### src/rtl/e_nested_assembler_pkg.sv
// Types and constants for the e_nested_assembler gather stage.
// The record types mirror those used by the inAndOut design. The eNestedSt
// width is the sum of its fields: 1 (variablea) + 7 (bob) + 2 x 5 (joe) = 18.
package e_nested_assembler_pkg;

    typedef logic [1:0] aBiggerT;

    typedef struct packed {
        logic [1:0] variablea;
    } aSt;

    typedef logic [4:0] seeSt;
    typedef logic [6:0] dSt;

    localparam int ASM_C_BEATS = 2;

    typedef struct packed {
        logic                    variablea;
        dSt                      bob;
        seeSt [ASM_C_BEATS-1:0]  joe;
    } eNestedSt;

    typedef struct packed {
        aBiggerT hdr;
    } eHeaderSt;

    typedef enum logic {
        ASM_COLLECT = 1'b0,
        ASM_OUT     = 1'b1
    } asmStateT;

    localparam int E_W = $bits(eNestedSt);
    localparam int H_W = $bits(eHeaderSt);

    // Sequence header advance, wrapping 3 -> 0.
    function automatic aBiggerT next_seq(input aBiggerT seq);
        return seq + 2'd1;
    endfunction

endpackage

### src/rtl/e_nested_assembler_collector.sv
// e_nested_collector: tracks which input beats of the current set have been
// captured (a flag, c beat count, d flag), holds the partial record, and
// reports when the set is complete including this cycle's handshakes.
// Readys depend only on registered flags and the enable input.
module e_nested_collector
    import e_nested_assembler_pkg::*;
(
    input  logic     clk,
    input  logic     rst_n,
    input  logic     enable,
    input  logic     clear,
    input  logic     a_valid,
    output logic     a_ready,
    input  aSt       a_data,
    input  logic     c_valid,
    output logic     c_ready,
    input  seeSt     c_data,
    input  logic     d_valid,
    output logic     d_ready,
    input  dSt       d_data,
    output eNestedSt rec_next,
    output logic     done
);

    localparam logic [1:0] C_FULL = 2'(ASM_C_BEATS);

    logic       a_got_r;
    logic       d_got_r;
    logic [1:0] c_cnt_r;
    eNestedSt   rec_r;

    logic       a_fire_s;
    logic       c_fire_s;
    logic       d_fire_s;
    logic       a_got_s;
    logic       d_got_s;
    logic [1:0] c_cnt_s;
    eNestedSt   rec_s;
    logic       a_hi_unused_s;

    // Only bit 0 of the aSt field is carried into the record.
    assign a_hi_unused_s = a_data.variablea[1];

    assign a_ready  = enable && !a_got_r;
    assign c_ready  = enable && (c_cnt_r < C_FULL);
    assign d_ready  = enable && !d_got_r;

    assign a_fire_s = a_valid && a_ready;
    assign c_fire_s = c_valid && c_ready;
    assign d_fire_s = d_valid && d_ready;

    // Merge this cycle's handshakes into the flags and partial record.
    always_comb begin
        rec_s   = rec_r;
        a_got_s = a_got_r;
        d_got_s = d_got_r;
        c_cnt_s = c_cnt_r;
        if (a_fire_s) begin
            a_got_s         = 1'b1;
            rec_s.variablea = a_data.variablea[0];
        end else begin
            a_got_s         = a_got_r;
        end
        if (c_fire_s) begin
            c_cnt_s = c_cnt_r + 2'd1;
            case (c_cnt_r)
                2'd0:    rec_s.joe[0] = c_data;
                2'd1:    rec_s.joe[1] = c_data;
                default: rec_s.joe    = rec_r.joe;
            endcase
        end else begin
            c_cnt_s = c_cnt_r;
        end
        if (d_fire_s) begin
            d_got_s   = 1'b1;
            rec_s.bob = d_data;
        end else begin
            d_got_s   = d_got_r;
        end
    end

    assign rec_next = rec_s;
    assign done     = a_got_s && d_got_s && (c_cnt_s == C_FULL);

    // Collection state; a transfer out of the collector empties the set.
    always_ff @(posedge clk or negedge rst_n) begin
        if (!rst_n) begin
            a_got_r <= 1'b0;
            d_got_r <= 1'b0;
            c_cnt_r <= 2'd0;
            rec_r   <= '0;
        end else if (clear) begin
            a_got_r <= 1'b0;
            d_got_r <= 1'b0;
            c_cnt_r <= 2'd0;
            rec_r   <= '0;
        end else begin
            a_got_r <= a_got_s;
            d_got_r <= d_got_s;
            c_cnt_r <= c_cnt_s;
            rec_r   <= rec_s;
        end
    end

endmodule

### src/rtl/e_nested_assembler.sv
// e_nested_assembler: gathers one aSt, two seeSt and one dSt beat into an
// eNestedSt record tagged with a 2-bit sequence header, presented on one
// valid/ready output.
// Optional macro E_NESTED_ASSEMBLER_OVERLAP_EN: keep collecting the next set
// while the output register holds a record (one record per 2 cycles).
// Without it the input readys are all 0 while a record is held.
module e_nested_assembler
    import e_nested_assembler_pkg::*;
#(
    parameter aBiggerT SEQ_INIT = 2'd0
) (
    input  logic           clk,
    input  logic           rst_n,
    input  logic           a_valid,
    output logic           a_ready,
    input  logic [1:0]     a_data,
    input  logic           c_valid,
    output logic           c_ready,
    input  logic [4:0]     c_data,
    input  logic           d_valid,
    output logic           d_ready,
    input  logic [6:0]     d_data,
    output logic           e_valid,
    input  logic           e_ready,
    output logic [E_W-1:0] e_data,
    output logic [H_W-1:0] e_hdr
);

    asmStateT state_r;
    asmStateT state_s;
    eNestedSt e_data_r;
    eHeaderSt hdr_r;

    logic     enable_s;
    logic     done_s;
    logic     load_s;
    logic     consume_s;
    eNestedSt rec_next_s;

`ifdef E_NESTED_ASSEMBLER_OVERLAP_EN
    assign enable_s = 1'b1;
`else
    assign enable_s = (state_r == ASM_COLLECT);
`endif

    e_nested_collector u_collector (
        .clk      (clk),
        .rst_n    (rst_n),
        .enable   (enable_s),
        .clear    (load_s),
        .a_valid  (a_valid),
        .a_ready  (a_ready),
        .a_data   (aSt'(a_data)),
        .c_valid  (c_valid),
        .c_ready  (c_ready),
        .c_data   (c_data),
        .d_valid  (d_valid),
        .d_ready  (d_ready),
        .d_data   (d_data),
        .rec_next (rec_next_s),
        .done     (done_s)
    );

    // A complete set moves to the output when it is empty or being drained.
    // Without overlap a set can only complete while the output is empty.
    assign load_s = done_s && ((state_r == ASM_COLLECT) || e_ready);

    // Next-state: output register occupancy.
    always_comb begin
        state_s   = state_r;
        consume_s = 1'b0;
        case (state_r)
            ASM_COLLECT: begin
                consume_s = 1'b0;
                if (load_s) begin
                    state_s = ASM_OUT;
                end else begin
                    state_s = ASM_COLLECT;
                end
            end
            ASM_OUT: begin
                consume_s = e_ready;
                if (e_ready && !load_s) begin
                    state_s = ASM_COLLECT;
                end else begin
                    state_s = ASM_OUT;
                end
            end
            default: begin
                consume_s = 1'b0;
                state_s   = ASM_COLLECT;
            end
        endcase
    end

    // State register.
    always_ff @(posedge clk or negedge rst_n) begin
        if (!rst_n) begin
            state_r <= ASM_COLLECT;
        end else begin
            state_r <= state_s;
        end
    end

    // Output record register, held until the next set is loaded.
    always_ff @(posedge clk or negedge rst_n) begin
        if (!rst_n) begin
            e_data_r <= '0;
        end else if (load_s) begin
            e_data_r <= rec_next_s;
        end else begin
            e_data_r <= e_data_r;
        end
    end

    // Sequence header advances once per consumed record.
    always_ff @(posedge clk or negedge rst_n) begin
        if (!rst_n) begin
            hdr_r.hdr <= SEQ_INIT;
        end else if (consume_s) begin
            hdr_r.hdr <= next_seq(hdr_r.hdr);
        end else begin
            hdr_r.hdr <= hdr_r.hdr;
        end
    end

    assign e_valid = (state_r == ASM_OUT);
    assign e_data  = e_data_r;
    assign e_hdr   = hdr_r;

endmodule

### config.mk
export PLATFORM = asap7
export DESIGN_NAME = e_nested_assembler
export DESIGN_NICKNAME = d
export VERILOG_FILES = /design/src/rtl/e_nested_assembler_pkg.sv /design/src/rtl/e_nested_assembler_collector.sv /design/src/rtl/e_nested_assembler.sv
export SDC_FILE = /design/constraint.sdc
export NUM_CORES = 1
export LEC_CHECK = 0
export BUFFER_PORTS_ARGS = -buffer_cell BUFx2_ASAP7_75t_R
export CAP_MARGIN = 20
export CELL_PAD_IN_SITES_DETAIL_PLACEMENT = 1
export CELL_PAD_IN_SITES_GLOBAL_PLACEMENT = 1
export CORE_MARGIN = 1
export CORE_UTILIZATION = 48
export CORNER = BC
export DETAILED_ROUTE_END_ITERATION = 12
export HOLD_SLACK_MARGIN = 10.0
export PLACE_DENSITY_LB_ADDON = 0.1
export SETUP_SLACK_MARGIN = 20.0
export SYNTH_ARGS = -nofsm -noshare
export SYNTH_HDL_FRONTEND = slang
export SYNTH_SLANG_ARGS = --single-unit
export TNS_END_PERCENT = 10
### constraint.sdc
# times in ps, capacitances in fF
create_clock -name clk -period 300 [get_ports clk]
set_clock_uncertainty 20 [all_clocks]
set_input_delay 45 -clock clk [delete_from_list [all_inputs] [get_ports clk]]
set_output_delay 45 -clock clk [all_outputs]
set_load 1 [all_outputs]
# Word level (Yosys, flattened, before mapping)
# Index checks and enable logic that the tools add are counted.
[totals]
regBits = 43
out_inout_bits = 24
input_bits = 20
wordCells = 50
[classes]
magnitude_cmp = 1
bitwise = 1
mux = 16
n_addsub = 2
eq_ne = 2
n_reduce_logical = 15
[op_table]
columns = ["operator", "n"]
rows = [
  ["$mux 18", 1],
  ["$logic_and 1x1->1", 10],
  ["$mux 10", 1],
  ["$mux 5", 2],
  ["$mux 1", 7],
  ["$mux 7", 1],
  ["$add 2x1->2 const B", 2],
  ["$mux 2", 2],
  ["$pmux 1 s2", 2],
  ["$logic_not 1->1", 3],
  ["$eq 2x1->1 const B", 1],
  ["$eq 2x2->1 const B", 1],
  ["$logic_not 2->1", 1],
  ["$lt 2x2->1 const B", 1],
  ["$logic_or 1x1->1", 1],
  ["$not 1->1", 1],
]

# Longest topological paths before layout
# Gate-level depths: netlist of run 1.
[depth]
ltp_word = 11
ltp_mapped = 8
depth_no_buf = 5

# Cells and area by module
# Synthesis of run 1 repeated with hierarchy kept, for this count alone.
[unflattened]
hier_cells = 206
hier_area_um2 = 31.449
[by_module_without_submodules]
columns = ["mod", "area_per_inst_um2", "cells_each", "seq_area_each_um2", "instances"]
rows = [
  ["e_nested_collector", 17.831, 115, 8.340, 1],
  ["e_nested_assembler", 13.618, 91, 7.961, 1],
]

# Worst setup path before layout of run 1
# Ideal clock, no wire load.
[synth_path]
kind = "reg2reg"
from = "reg state_r, in the netlist e_valid"
to = "reg e_data_r, in the netlist e_data[17]"
stages_incl_launch_ff = 9
arrival_time_ps = 177.1
setup_ps = 15.3
t_required_ps = 264.7
n_path_buf = 3
period_less_slack_ps = 212.3
setup_slack_ps = 87.7
path_cell_list = "DFFASRHQNx1 > BUFx6f > NAND2x1 > OA21x2 > OR4x1 > BUFx6f > BUFx12f > OR3x1 > OAI21x1"
[synth_between]
elab_chain_len = 7
elab_cells_between_ends = 16
cone_classes = "eq/ne (1); mux (4); bitwise (1); reduce/logical (10)"
[synth_rtl]
columns = ["element", "line_no", "rtl"]
rows = [
  ["from (decl)", "e_nested_assembler.sv:29", "asmStateT state_r;"],
  ["from (signal assigned)", "e_nested_assembler.sv:101", "state_r <= state_s;"],
  ["$not 1->1 (*)", "e_nested_assembler.sv:43, e_nested_assembler.sv:66", ""],
  ["$logic_and 1x1->1, on equally long branches", "e_nested_assembler_collector.sv:45, e_nested_assembler_collector.sv:44, e_nested_assembler_collector.sv:46", ""],
  ["$logic_and 1x1->1, on equally long branches", "e_nested_assembler_collector.sv:49, e_nested_assembler_collector.sv:48, e_nested_assembler_collector.sv:50", ""],
  ["$mux 2 (tied with other cells)", "e_nested_assembler_collector.sv:64", "if (c_fire_s) begin"],
  ["$eq 2x2->1 / $logic_and 1x1->1 (equally long branches)", "e_nested_assembler_collector.sv:83", "assign done = a_got_s && d_got_s && (c_cnt_s == C_FULL);"],
  ["$logic_and 1x1->1", "e_nested_assembler_collector.sv:83", ""],
  ["$logic_and 1x1->1", "e_nested_assembler.sv:66", "assign load_s = done_s && ((state_r == ASM_COLLECT) || e_ready);"],
  ["to (signal assigned)", "e_nested_assembler.sv:110", "e_data_r <= rec_next_s;"],
  ["to (signal assigned)", "e_nested_assembler.sv:112", "e_data_r <= e_data_r;"],
  ["to (decl)", "e_nested_assembler.sv:31", "eNestedSt e_data_r;"],
]
# Every way passes the cells marked *; elsewhere a longest branch is shown, timed or not.
# A chain may end at the register's enable or synchronous reset.

# Worst setup path after layout of run 1
[layout_path]
from = "reg state_r, in the netlist e_valid"
to = "reg e_data_r, in the netlist e_data[9]"
# Same word-level chain as after synthesis.

==> summary.txt, run 1 <==
Outcome
  • Status: completed

Worst setup path
  • Critical Path RT: 317 ps
  • CP max FO: 10
  • Crit. End Element: flop
  • Critical path class: flop to flop
  • Critical Path Source Type: flop
  • CP arrival: 266 ps
  • CP max stage delay: 51 ps
  • Cells along the critical path: BUFx3 > INVx2 > OA21x2 > OR4x1 > BUFx3 > OA21x2 > AO21x2
  • Crit path max-delay cell type: DFFASRHQNx1

Clock tree
  • Clock latency at the later pin of the worst-skew pair: 40 ps
  • Clk root buf: BUFx2
  • Total CTS buffers: 5
  • TritonCTS Sinks: 43
  • Htree depth: 2
  • Resize count post-CTS: 0
  • Worst-path clk slew: 27 ps
  • CTS max path bufs: 2
  • CTS tree: done
  • Postcts setup bufs: 0

Timing
  • Slew margin rel.: 0.559
  • Final period util: 0.830
  • Fin crit period: 249 ps
  • RSZ-0062 raised after global routing: false
  • Achievable clock frequency: 4.01 GHz
  • Final hold vios: 0
  • Tightest Pin Transition: 141 ps
  • Final setup violation count: 0
  • TNS Setup: 0 ps
  • Max-slew violation total from the final report: 0
  • Post-route setup slack: 50.9 ps

Routing
  • Vias per inst: 5.76
  • Routed vias: 2,074
  • Pre-antenna DRT Iters: 2
  • Routed len/inst: 1.61 um
  • Post-route DRC: 0
  • Iteration-0 DRC Markers: 27
  • Antenna Violating Nets Remaining: 0
  • Final wirelength: 579 um

Final layout
  • # diodes: 0
  • Fillcell total: 476
  • Most common cell after layout, fill and taps aside: BUFx2
  • Most frequent cells in the layout: BUFx2 (63), DFFASRHQNx1 (43), TIEHIx1 (43)
  • Register area: 16.3 sq um
  • Layout Nets: 321
  • Multi-input gate area: 11.5 sq um
  • P&R area growth vs syn: 26.4%
  • Final non-filler cell area: 38.0 sq um
  • Layout cell share with drive strength beyond 1: 0.470

Floorplanning
  • Row cnt: 29
  • Die span in y: 9.91 um
  • Core ar.: 61.7 sq um
  • Initial Utilization: 0.487
  • Boundary pin count: 44
  • Die width: 9.91 um
  • Total Die Area: 98.2 sq um

Synthesis
  • #FFs+latches synth: 43
  • Share of Yosys cell area claimed by the top area cell type: 0.542
  • Post-synthesis sequential area ratio: 0.542
  • Post-synthesis average cell area: 0.152 sq um
  • Syn Inst Count: 198
  • Synth cell types: 25
  • Post-synth top area cell: DFFASRHQNx1
  • Ys Warns: 1
  • Dominant cells by area after synthesis: DFFASRHQNx1 (54%), OA21x2 (13%), AND2x2 (6.1%)
  • Mapped cell area: 30.0 sq um

Min path
  • Worst min-delay path class: primary input to flop

Place
  • Placed cell area: 36.1 sq um
  • Final Wtd Congestion: 0.524
  • Buffers on Ports: 42
  • Detailed Place HPWL: 388 um
  • DP Worst Slack: 59.0 ps

Global routing
  • Vias in the first global route: 2,120
  • Grt ovf: 0
  • Pin count of the biggest net entering global routing: 44
  • Tot GR Track Use: 0.0784
  • First-pass GRT wire length: 978 um

Flow run
  • MaxCap Viol Count: 0

Power
  • Power Density: 7990 nW/um^2
  • Max rail drop VDD: 2.09 mV
  • Total power: 0.304 mW
  • Leak Pwr: 22.6 nW
[final cells by class]
class / count / share of cell area
Tie cell: 43 / 0.0495
Timing Repair Buffer: 62 / 0.121
Tap cell: 58 / 0.0445
Sequential cell: 43 / 0.429
Multi-Input combinational cell: 118 / 0.303
Clock buffer: 8 / 0.0207
Inverter: 28 / 0.0326
[report_power, final]
group	internal, mW	switching (mW)
Sequential	0.154	0.000511
Clock	0.0567	0.0673
Combinational	0.0101	0.0148
Total	0.221	0.0826
[through the flow]
stage          hold slack (ps)   util  cells
4_1_cts                   10.3  0.612    357
6_report                  12.2  0.615    360
5_1_grt                   10.1  0.615    360
3_3_place_gp              18.4  0.585    337
2_1_floorplan             8.10      -    240
3_5_place_dp              18.8  0.585    337
[metal layers]
| metal | up-vias | GRT usage | wire length [um] |
|---|---|---|---|
| M7 | - | 0 | 0 |
| M4 | 30 | 0.0252 | 45 |
| M1 | 787 | - | - |
| M6 | 0 | 0 | 0 |
| M3 | 101 | 0.164 | 293 |
| M2 | 1156 | 0.164 | 214 |
| M5 | 0 | 0.0302 | 26 |
[logic make-up after synthesis]
| logic type | after synthesis | synth area share |
|---|---|---|
| AOI/OAI and AO/OA | 53 | 0.180 |
| xor gates and xnor gates | 2 | 0.0112 |
| buffers and inverters | 36 | 0.0733 |
| DFF | 43 | 0.542 |
| other | 1 | 0.00146 |
| and+or+nand+nor | 63 | 0.192 |
[final timing paths]
check	startpoint	to	slack, ps	cells after the start
min in group asynchronous	rst_n	e_hdr[1]	17	2
setup reg to reg	e_valid	e_data[9]	51	7
hold / removal	c_data[0]	u_collector.rec_r[0]	12	3
setup / recovery	e_valid	e_data[9]	51	7
max in group asynchronous	rst_n	e_data[7]	212	2
hold reg to reg	e_data[17]	e_data[17]	20	1
[registers in the layout (all words and copies together) (netlist names)]
register	cells
u_collector.c_cnt_r	2
u_collector.d_got_r	1
u_collector.rec_r	18
u_collector.a_got_r	1
e_valid	1
e_hdr	2
e_data	18
[what timing repair did]
item,CTS,global route
endpoints found under the setup margin,0,0
hold endpoints to repair,11,13
hold buffers,12,3
[Yosys cell counts (all sizes together)]
master / n
BUF: 8
NAND3: 1
OAI21: 2
OR3: 9
DFFASRHQN: 43
NOR2: 7
AND2: 21
AND3: 2
NAND2: 20
AO21: 12
XNOR2: 2
OR4: 2
TIEHI: 1
OA21: 38
INV: 28
AO22: 1
OR2: 1
[worst max-delay path: cells and delay by family, from the launching register on]
family	cells	cell delay [ps]
AOI/OAI and AO/OA	3	54
buffers and inverters	3	65
DFF	1	51
and+or+nand+nor	1	50
No activity file was read; power rests on OpenSTA's default activity.
==> run 2, diff against run 1 <==
--- a/config.mk
+++ b/config.mk
@@ -10,7 +10,7 @@
 export CELL_PAD_IN_SITES_DETAIL_PLACEMENT = 1
 export CELL_PAD_IN_SITES_GLOBAL_PLACEMENT = 1
 export CORE_MARGIN = 1
-export CORE_UTILIZATION = 48
+export CORE_UTILIZATION = 45
 export CORNER = BC
 export DETAILED_ROUTE_END_ITERATION = 12
 export HOLD_SLACK_MARGIN = 10.0
==> constraint.sdc (replaced) <==
# times in ps, capacitances in fF
create_clock -name clk -period 240 [get_ports clk]
set_clock_uncertainty 20 [all_clocks]
set_input_delay 36 -clock clk [delete_from_list [all_inputs] [get_ports clk]]
set_output_delay 36 -clock clk [all_outputs]
set_load 1 [all_outputs]
==> run 2 against run 1 <==
Compared with the run above:
- critical path depth is the same
- power grew 25%
- fmax grew 14%
- first-iteration DRC count grew 81%
- setup slack lost 30 ps
- core utilization is essentially flat
- die area grew 5.3%
- clock power grew 24%
- cell count grew 3.1%
- register-to-register slack lost 30 ps
- hold slack lost 6.0 ps
- largest cell class unchanged
- largest power group unchanged
- highest routed layer unchanged
==> summary.txt, run 2 (synthesis results as in run 1) <==
Outcome
  • Status: completed

Clock tree
  • CTS max path bufs: 2
  • Clock latency at the later pin of the worst-skew pair: 39 ps
  • CTS tree: done
  • Worst-path clk slew: 26 ps
  • Clk root buf: BUFx2
  • Total CTS buffers: 5
  • TritonCTS Sinks: 43
  • Htree depth: 2

Worst setup path
  • Critical Path Source Type: flop
  • R2r setup slk: 21 ps
  • FF-to-FF path depth: 7
  • CP max FO: 9
  • Critical path class: flop to flop
  • CP arrival: 236 ps
  • Critical Path RT: 257 ps
  • Reg2Reg Launch Point: e_valid
  • RR Endpoint: e_data[9]
  • Crit. End Element: flop

Timing
  • Final setup violation count: 0
  • Tightest Pin Transition: 151 ps
  • Final period util: 0.914
  • Max-slew violation total from the final report: 0
  • Final hold vios: 0
  • Slew margin rel.: 0.527
  • RSZ-0062 raised after global routing: true
  • Post-route setup slack: 20.6 ps
  • TNS Setup: 0 ps
  • Achievable clock frequency: 4.56 GHz
  • Fin crit period: 219 ps

Routing
  • Routed vias: 2,108
  • Antenna Violating Nets Remaining: 0
  • Pre-antenna DRT Iters: 2
  • Post-route DRC: 0
  • Routed len/inst: 1.62 um
  • Vias per inst: 5.68
  • Iteration-0 DRC Markers: 49
  • Final wirelength: 602 um

Global routing
  • Pin count of the biggest net entering global routing: 44
  • Tot GR Track Use: 0.0741
  • First-pass GRT wire length: 961 um
  • Grt ovf: 0
  • Vias in the first global route: 2,172

Place
  • Final Wtd Congestion: 0.588
  • Placed cell count: 338
  • Detailed Place HPWL: 397 um
  • Buffers on Ports: 42
  • DP Worst Slack: 11.1 ps

Floorplanning
  • Row cnt: 29
  • Core ar.: 63.4 sq um
  • Die width: 10.2 um
  • Die span in y: 10.2 um
  • Initial Utilization: 0.474
  • Total Die Area: 103 sq um
  • Boundary pin count: 44

Power
  • Max rail drop VDD: 2.09 mV
  • Leak Pwr: 24.0 nW
  • Total power: 0.380 mW
  • Power Density: 9730 nW/um^2

Final layout
  • Most frequent cells in the layout: BUFx2 (69), DFFASRHQNx1 (43), TIEHIx1 (43)
  • Layout Nets: 332
  • Layout cell share with drive strength beyond 1: 0.489
  • Most common cell after layout, fill and taps aside: BUFx2
  • Post-Route Utilization: 0.616
  • # diodes: 0
  • P&R area growth vs syn: 29.9%
  • Fin cells: 371

Flow run
  • MaxCap Viol Count: 0

Min path
  • Worst min-delay path class: primary input to asynchronous set/reset pin
[run 2: changes by cell type in the layout (fill, tap and decap cells not counted)]
cell and delta:
BUFx6f +3, BUFx2 +6, BUFx3 +2
[run 2: cell type report]
| cell class | count | area [sq um] |
|---|---|---|
| clock buffers | 8 | 0.787 |
| inverters | 28 | 1.24 |
| flip-flops and latches | 43 | 16.3 |
| repair buffers | 73 | 5.64 |
| well taps | 58 | 1.69 |
| tie cells | 43 | 1.88 |
| multi-input cells | 118 | 11.5 |
| fillers | 504 | 24.4 |
[run 2: worst max-delay path: stages (launching register included)]
cell,delay (ps)
DFFASRHQNx1,52
BUFx3,17
NAND2x1,6
OA21x2,22
OR4x1,36
BUFx3,24
OA21x2,20
AO21x2,18
[run 2: timing repair]
item	in CTS	in global routing
endpoints found under the hold margin	77	0
setup endpoints to repair	18	19
hold buffers	21	0
pin swaps	0	3
gates resized for setup	3	4
cloned	0	1
setup buffers	1	2
[run 2: how the worst max path moves through the flow]
stage                     startpoint    endpoint  slack [ps]  cells past startpoint
after floorplan              e_valid  e_data[17]          28                      8
after global placement       e_valid  e_data[14]          13                      7
after detailed placement     e_valid  e_data[14]          11                      7
after CTS                    e_valid   e_data[9]          17                      7
after global routing         e_valid   e_data[9]          16                      7
final                        e_valid   e_data[9]          21                      7
[run 2: layer usage]
layer | wire (um) | vias to the layer above | track usage
M1 | - | 809 | -
M5 | 27 | 0 | 0.0256
M2 | 223 | 1169 | 0.154
M6 | 0 | 0 | 0
M4 | 50 | 29 | 0.0282
M7 | 0 | - | 0
M3 | 301 | 101 | 0.154
[run 2: through the flow]
stage / hold slack, ps / cell area, sq um
6_report: 6.16 / 39.0
3_5_place_dp: 19.1 / 36.2
4_1_cts: 11.2 / 38.7
5_1_grt: 11.2 / 39.0
2_1_floorplan: -0.903 / 31.9
3_3_place_gp: 19.5 / 36.2
[run 2: power by group]
group	switching, mW	internal [mW]
combinational	0.0191	0.0140
clock	0.0828	0.0709
sequential	0.000597	0.193
==> run 3, diff against run 2 <==
--- a/config.mk
+++ b/config.mk
@@ -5,12 +5,13 @@
 export SDC_FILE = /design/constraint.sdc
 export NUM_CORES = 1
 export LEC_CHECK = 0
+export ABC_AREA = 1
 export BUFFER_PORTS_ARGS = -buffer_cell BUFx2_ASAP7_75t_R
 export CAP_MARGIN = 20
 export CELL_PAD_IN_SITES_DETAIL_PLACEMENT = 1
 export CELL_PAD_IN_SITES_GLOBAL_PLACEMENT = 1
 export CORE_MARGIN = 1
-export CORE_UTILIZATION = 45
+export CORE_UTILIZATION = 47
 export CORNER = BC
 export DETAILED_ROUTE_END_ITERATION = 12
 export HOLD_SLACK_MARGIN = 10.0
==> run 3 against run 2 <==
Compared with the run above:
- non-clock buffer count is 9 higher
- die area up 14%
- synthesized cell count rose by 18%
- setup slack better by 1.5 ps
- combinational power grew to 29 times the previous value
- clock-buffer cell count down 2
- cell area up 18%
- clock power down 25%
- global-route usage shrank 0.55 points
- cell count up 12%
- critical endpoint is now e_data[0]
- via count grew 11%
- register-to-register slack about the same
- largest cell class is now multi-input gates
==> summary.txt, run 3 <==
Outcome
  • Status: completed

Power
  • Power Density: 33,100 nW/um^2
  • Net Sw Frac: 0.434
  • Seq pwr share: 0.286
  • Leak Pwr: 24.6 nW
  • Internal power: 0.865 mW
  • Psw: 0.663 mW
  • Clk network pwr share: 0.075
  • Combinational group share of total power: 0.639
  • Total power: 1.53 mW
  • Max rail drop VDD: 9.49 mV

Worst setup path
  • Critical path class: flop to flop
  • Crit path max-delay cell type: DFFASRHQNx1
  • CP max FO: 5
  • Critical Path Source Type: flop
  • Cells along the critical path: BUFx6f > NAND3x2 > XOR2x2 > INVx2 > NAND2x2 > BUFx2 > OAI21x1 > NAND2x1
  • CP arrival: 227 ps
  • CP max stage delay: 49 ps
  • FF-to-FF path depth: 8
  • Crit. End Element: flop
  • Critical Path RT: 249 ps

Timing
  • Slew margin rel.: 0.561
  • Tightest Pin Transition: 141 ps
  • RSZ-0062 raised after global routing: true
  • Final setup violation count: 0
  • TNS Setup: 0 ps
  • Final period util: 0.908
  • Fin crit period: 218 ps
  • Achievable clock frequency: 4.59 GHz
  • Max-slew violation total from the final report: 0
  • WHS: 12.7 ps
  • Final hold vios: 0

Synthesis
  • Count leader, synth: DFFASRHQNx1
  • Syn Inst Count: 234
  • Commonest cells post-synth: DFFASRHQNx1 (43), NAND2x1 (42), INVx1 (30)
  • Post-synthesis average cell area: 0.157 sq um
  • #FFs+latches synth: 43
  • Synth Flop Type: DFFASRHQNx1
  • Post-synth top area cell: DFFASRHQNx1
  • Mapped cell area: 36.8 sq um
  • Ys Warns: 1
  • Dominant cells by area after synthesis: DFFASRHQNx1 (44%), NAND2x1 (10%), OAI21x1 (8.3%)
  • Async set or reset register ratio after synthesis: 1.00
  • Share of Yosys cell area claimed by the top area cell type: 0.443
  • Post-synthesis sequential area ratio: 0.443
  • Synth cell types: 22

Final layout
  • Layout cell share with drive strength beyond 1: 0.374
  • Final non-filler cell area: 46.2 sq um
  • Layout Nets: 374
  • P&R area growth vs syn: 25.7%
  • Most common cell after layout, fill and taps aside: BUFx2
  • Post-Route Utilization: 0.608
  • Most frequent cells in the layout: BUFx2 (67), DFFASRHQNx1 (43), TIEHIx1 (43)
  • # diodes: 0

Min path
  • Worst min-delay path class: primary input to asynchronous set/reset pin

Clock tree
  • Clock latency at the later pin of the worst-skew pair: 40 ps
  • Worst-path clk slew: 26 ps
  • Clk root buf: BUFx2
  • Total CTS buffers: 5
  • CTS tree: done
  • CTS max path bufs: 2
  • Htree depth: 2
  • TritonCTS Sinks: 43

Routing
  • Final wirelength: 664 um
  • Post-route DRC: 0
  • Iteration-0 DRC Markers: 34
  • Vias per inst: 5.63
  • Antenna Violating Nets Remaining: 0
  • Routed vias: 2,348
  • Routed len/inst: 1.59 um
  • Pre-antenna DRT Iters: 3

Global routing
  • Grt ovf: 0
  • Vias in the first global route: 2,326
  • Pin count of the biggest net entering global routing: 44
  • First-pass GRT wire length: 1050 um
  • Tot GR Track Use: 0.0686

Place
  • Placed cell area: 43.1 sq um
  • Final Wtd Congestion: 0.553
  • Buffers on Ports: 42
  • Detailed Place HPWL: 440 um

Floorplanning
  • Row cnt: 32
  • Total Die Area: 118 sq um
  • Boundary pin count: 44
  • Die span in y: 10.8 um
  • Core ar.: 76.0 sq um
  • Die width: 10.8 um
  • Initial Utilization: 0.483

Flow run
  • MaxCap Viol Count: 0
==> run 3: cell families after synthesis <==
group,count (synthesis),share of synthesized area
buf+inv,42,0.0766
other cells,1,0.00119
xor+xnor,3,0.0131
flops,43,0.443
compound gates,40,0.122
simple gates,105,0.344
==> run 3: cell type report <==
| class | count | area [sq um] |
|---|---|---|
| fillers | 570 | 29.8 |
| multi-input cells | 148 | 17.6 |
| flip-flops and latches | 43 | 16.3 |
| repair buffers | 82 | 6.72 |
| tie cells | 43 | 1.88 |
| well taps | 64 | 1.87 |
| inverters | 31 | 1.40 |
| clock buffers | 6 | 0.437 |
==> run 3: worst paths after layout <==
check                          start              endpoint  slack (ps)
max in group asynchronous      rst_n  u_collector.rec_r[2]         161
hold / removal                 rst_n            e_data[11]          13
hold reg to reg            e_data[8]             e_data[8]          26
setup reg to reg             e_valid             e_data[0]          22
min in group clk             e_ready              e_hdr[0]          14
setup / recovery             e_valid             e_data[0]          22
==> run 3: power groups by stage <==
stage / Sequential [mW] / Clock (mW) / Combinational, mW
floorplan: 0.442 / 0 / 0.777
global placement: 0.446 / 0 / 0.881
detailed placement: 0.448 / 0 / 0.888
CTS: 0.440 / 0.118 / 0.904
global route: 0.443 / 0.124 / 1.02
finish: 0.437 / 0.115 / 0.976
==> run 3: what timing repair did <==
action                                 CTS  global route
setup endpoints to repair               30            33
gates resized for setup                  4            17
cloned                                   0             3
endpoints found under the hold margin   75             0
setup buffers                            0             7
pin swaps                                0             4
hold buffers                            18             0
==> run 3: worst max-delay path: cells and delay by family, from the launching register on <==
| family | cells | cell delay [ps] |
|---|---|---|
| xor gates and xnor gates | 1 | 33 |
| DFF | 1 | 49 |
| buffers and inverters | 3 | 52 |
| AOI/OAI and AO/OA | 1 | 9 |
| and+or+nand+nor | 3 | 41 |
==> run 3: metrics by stage <==
stage | instances | setup WS, ps
final | 417 | 22.0
after global routing | 417 | 16.3
after CTS | 407 | 19.8
after detailed placement | 383 | 16.8
after global placement | 383 | 17.8
after floorplan | 276 | 17.8
==> run 3: layer usage <==
metal  GRT usage  wire [um]  up-vias  share of wire
M7             0          0        -              0
M6             0          0        0              0
M5        0.0222         25        0          0.038
M4        0.0217         36       26          0.054
M3         0.141        341       90           0.51
M2         0.150        260     1318           0.39
M1             -          -      914              -
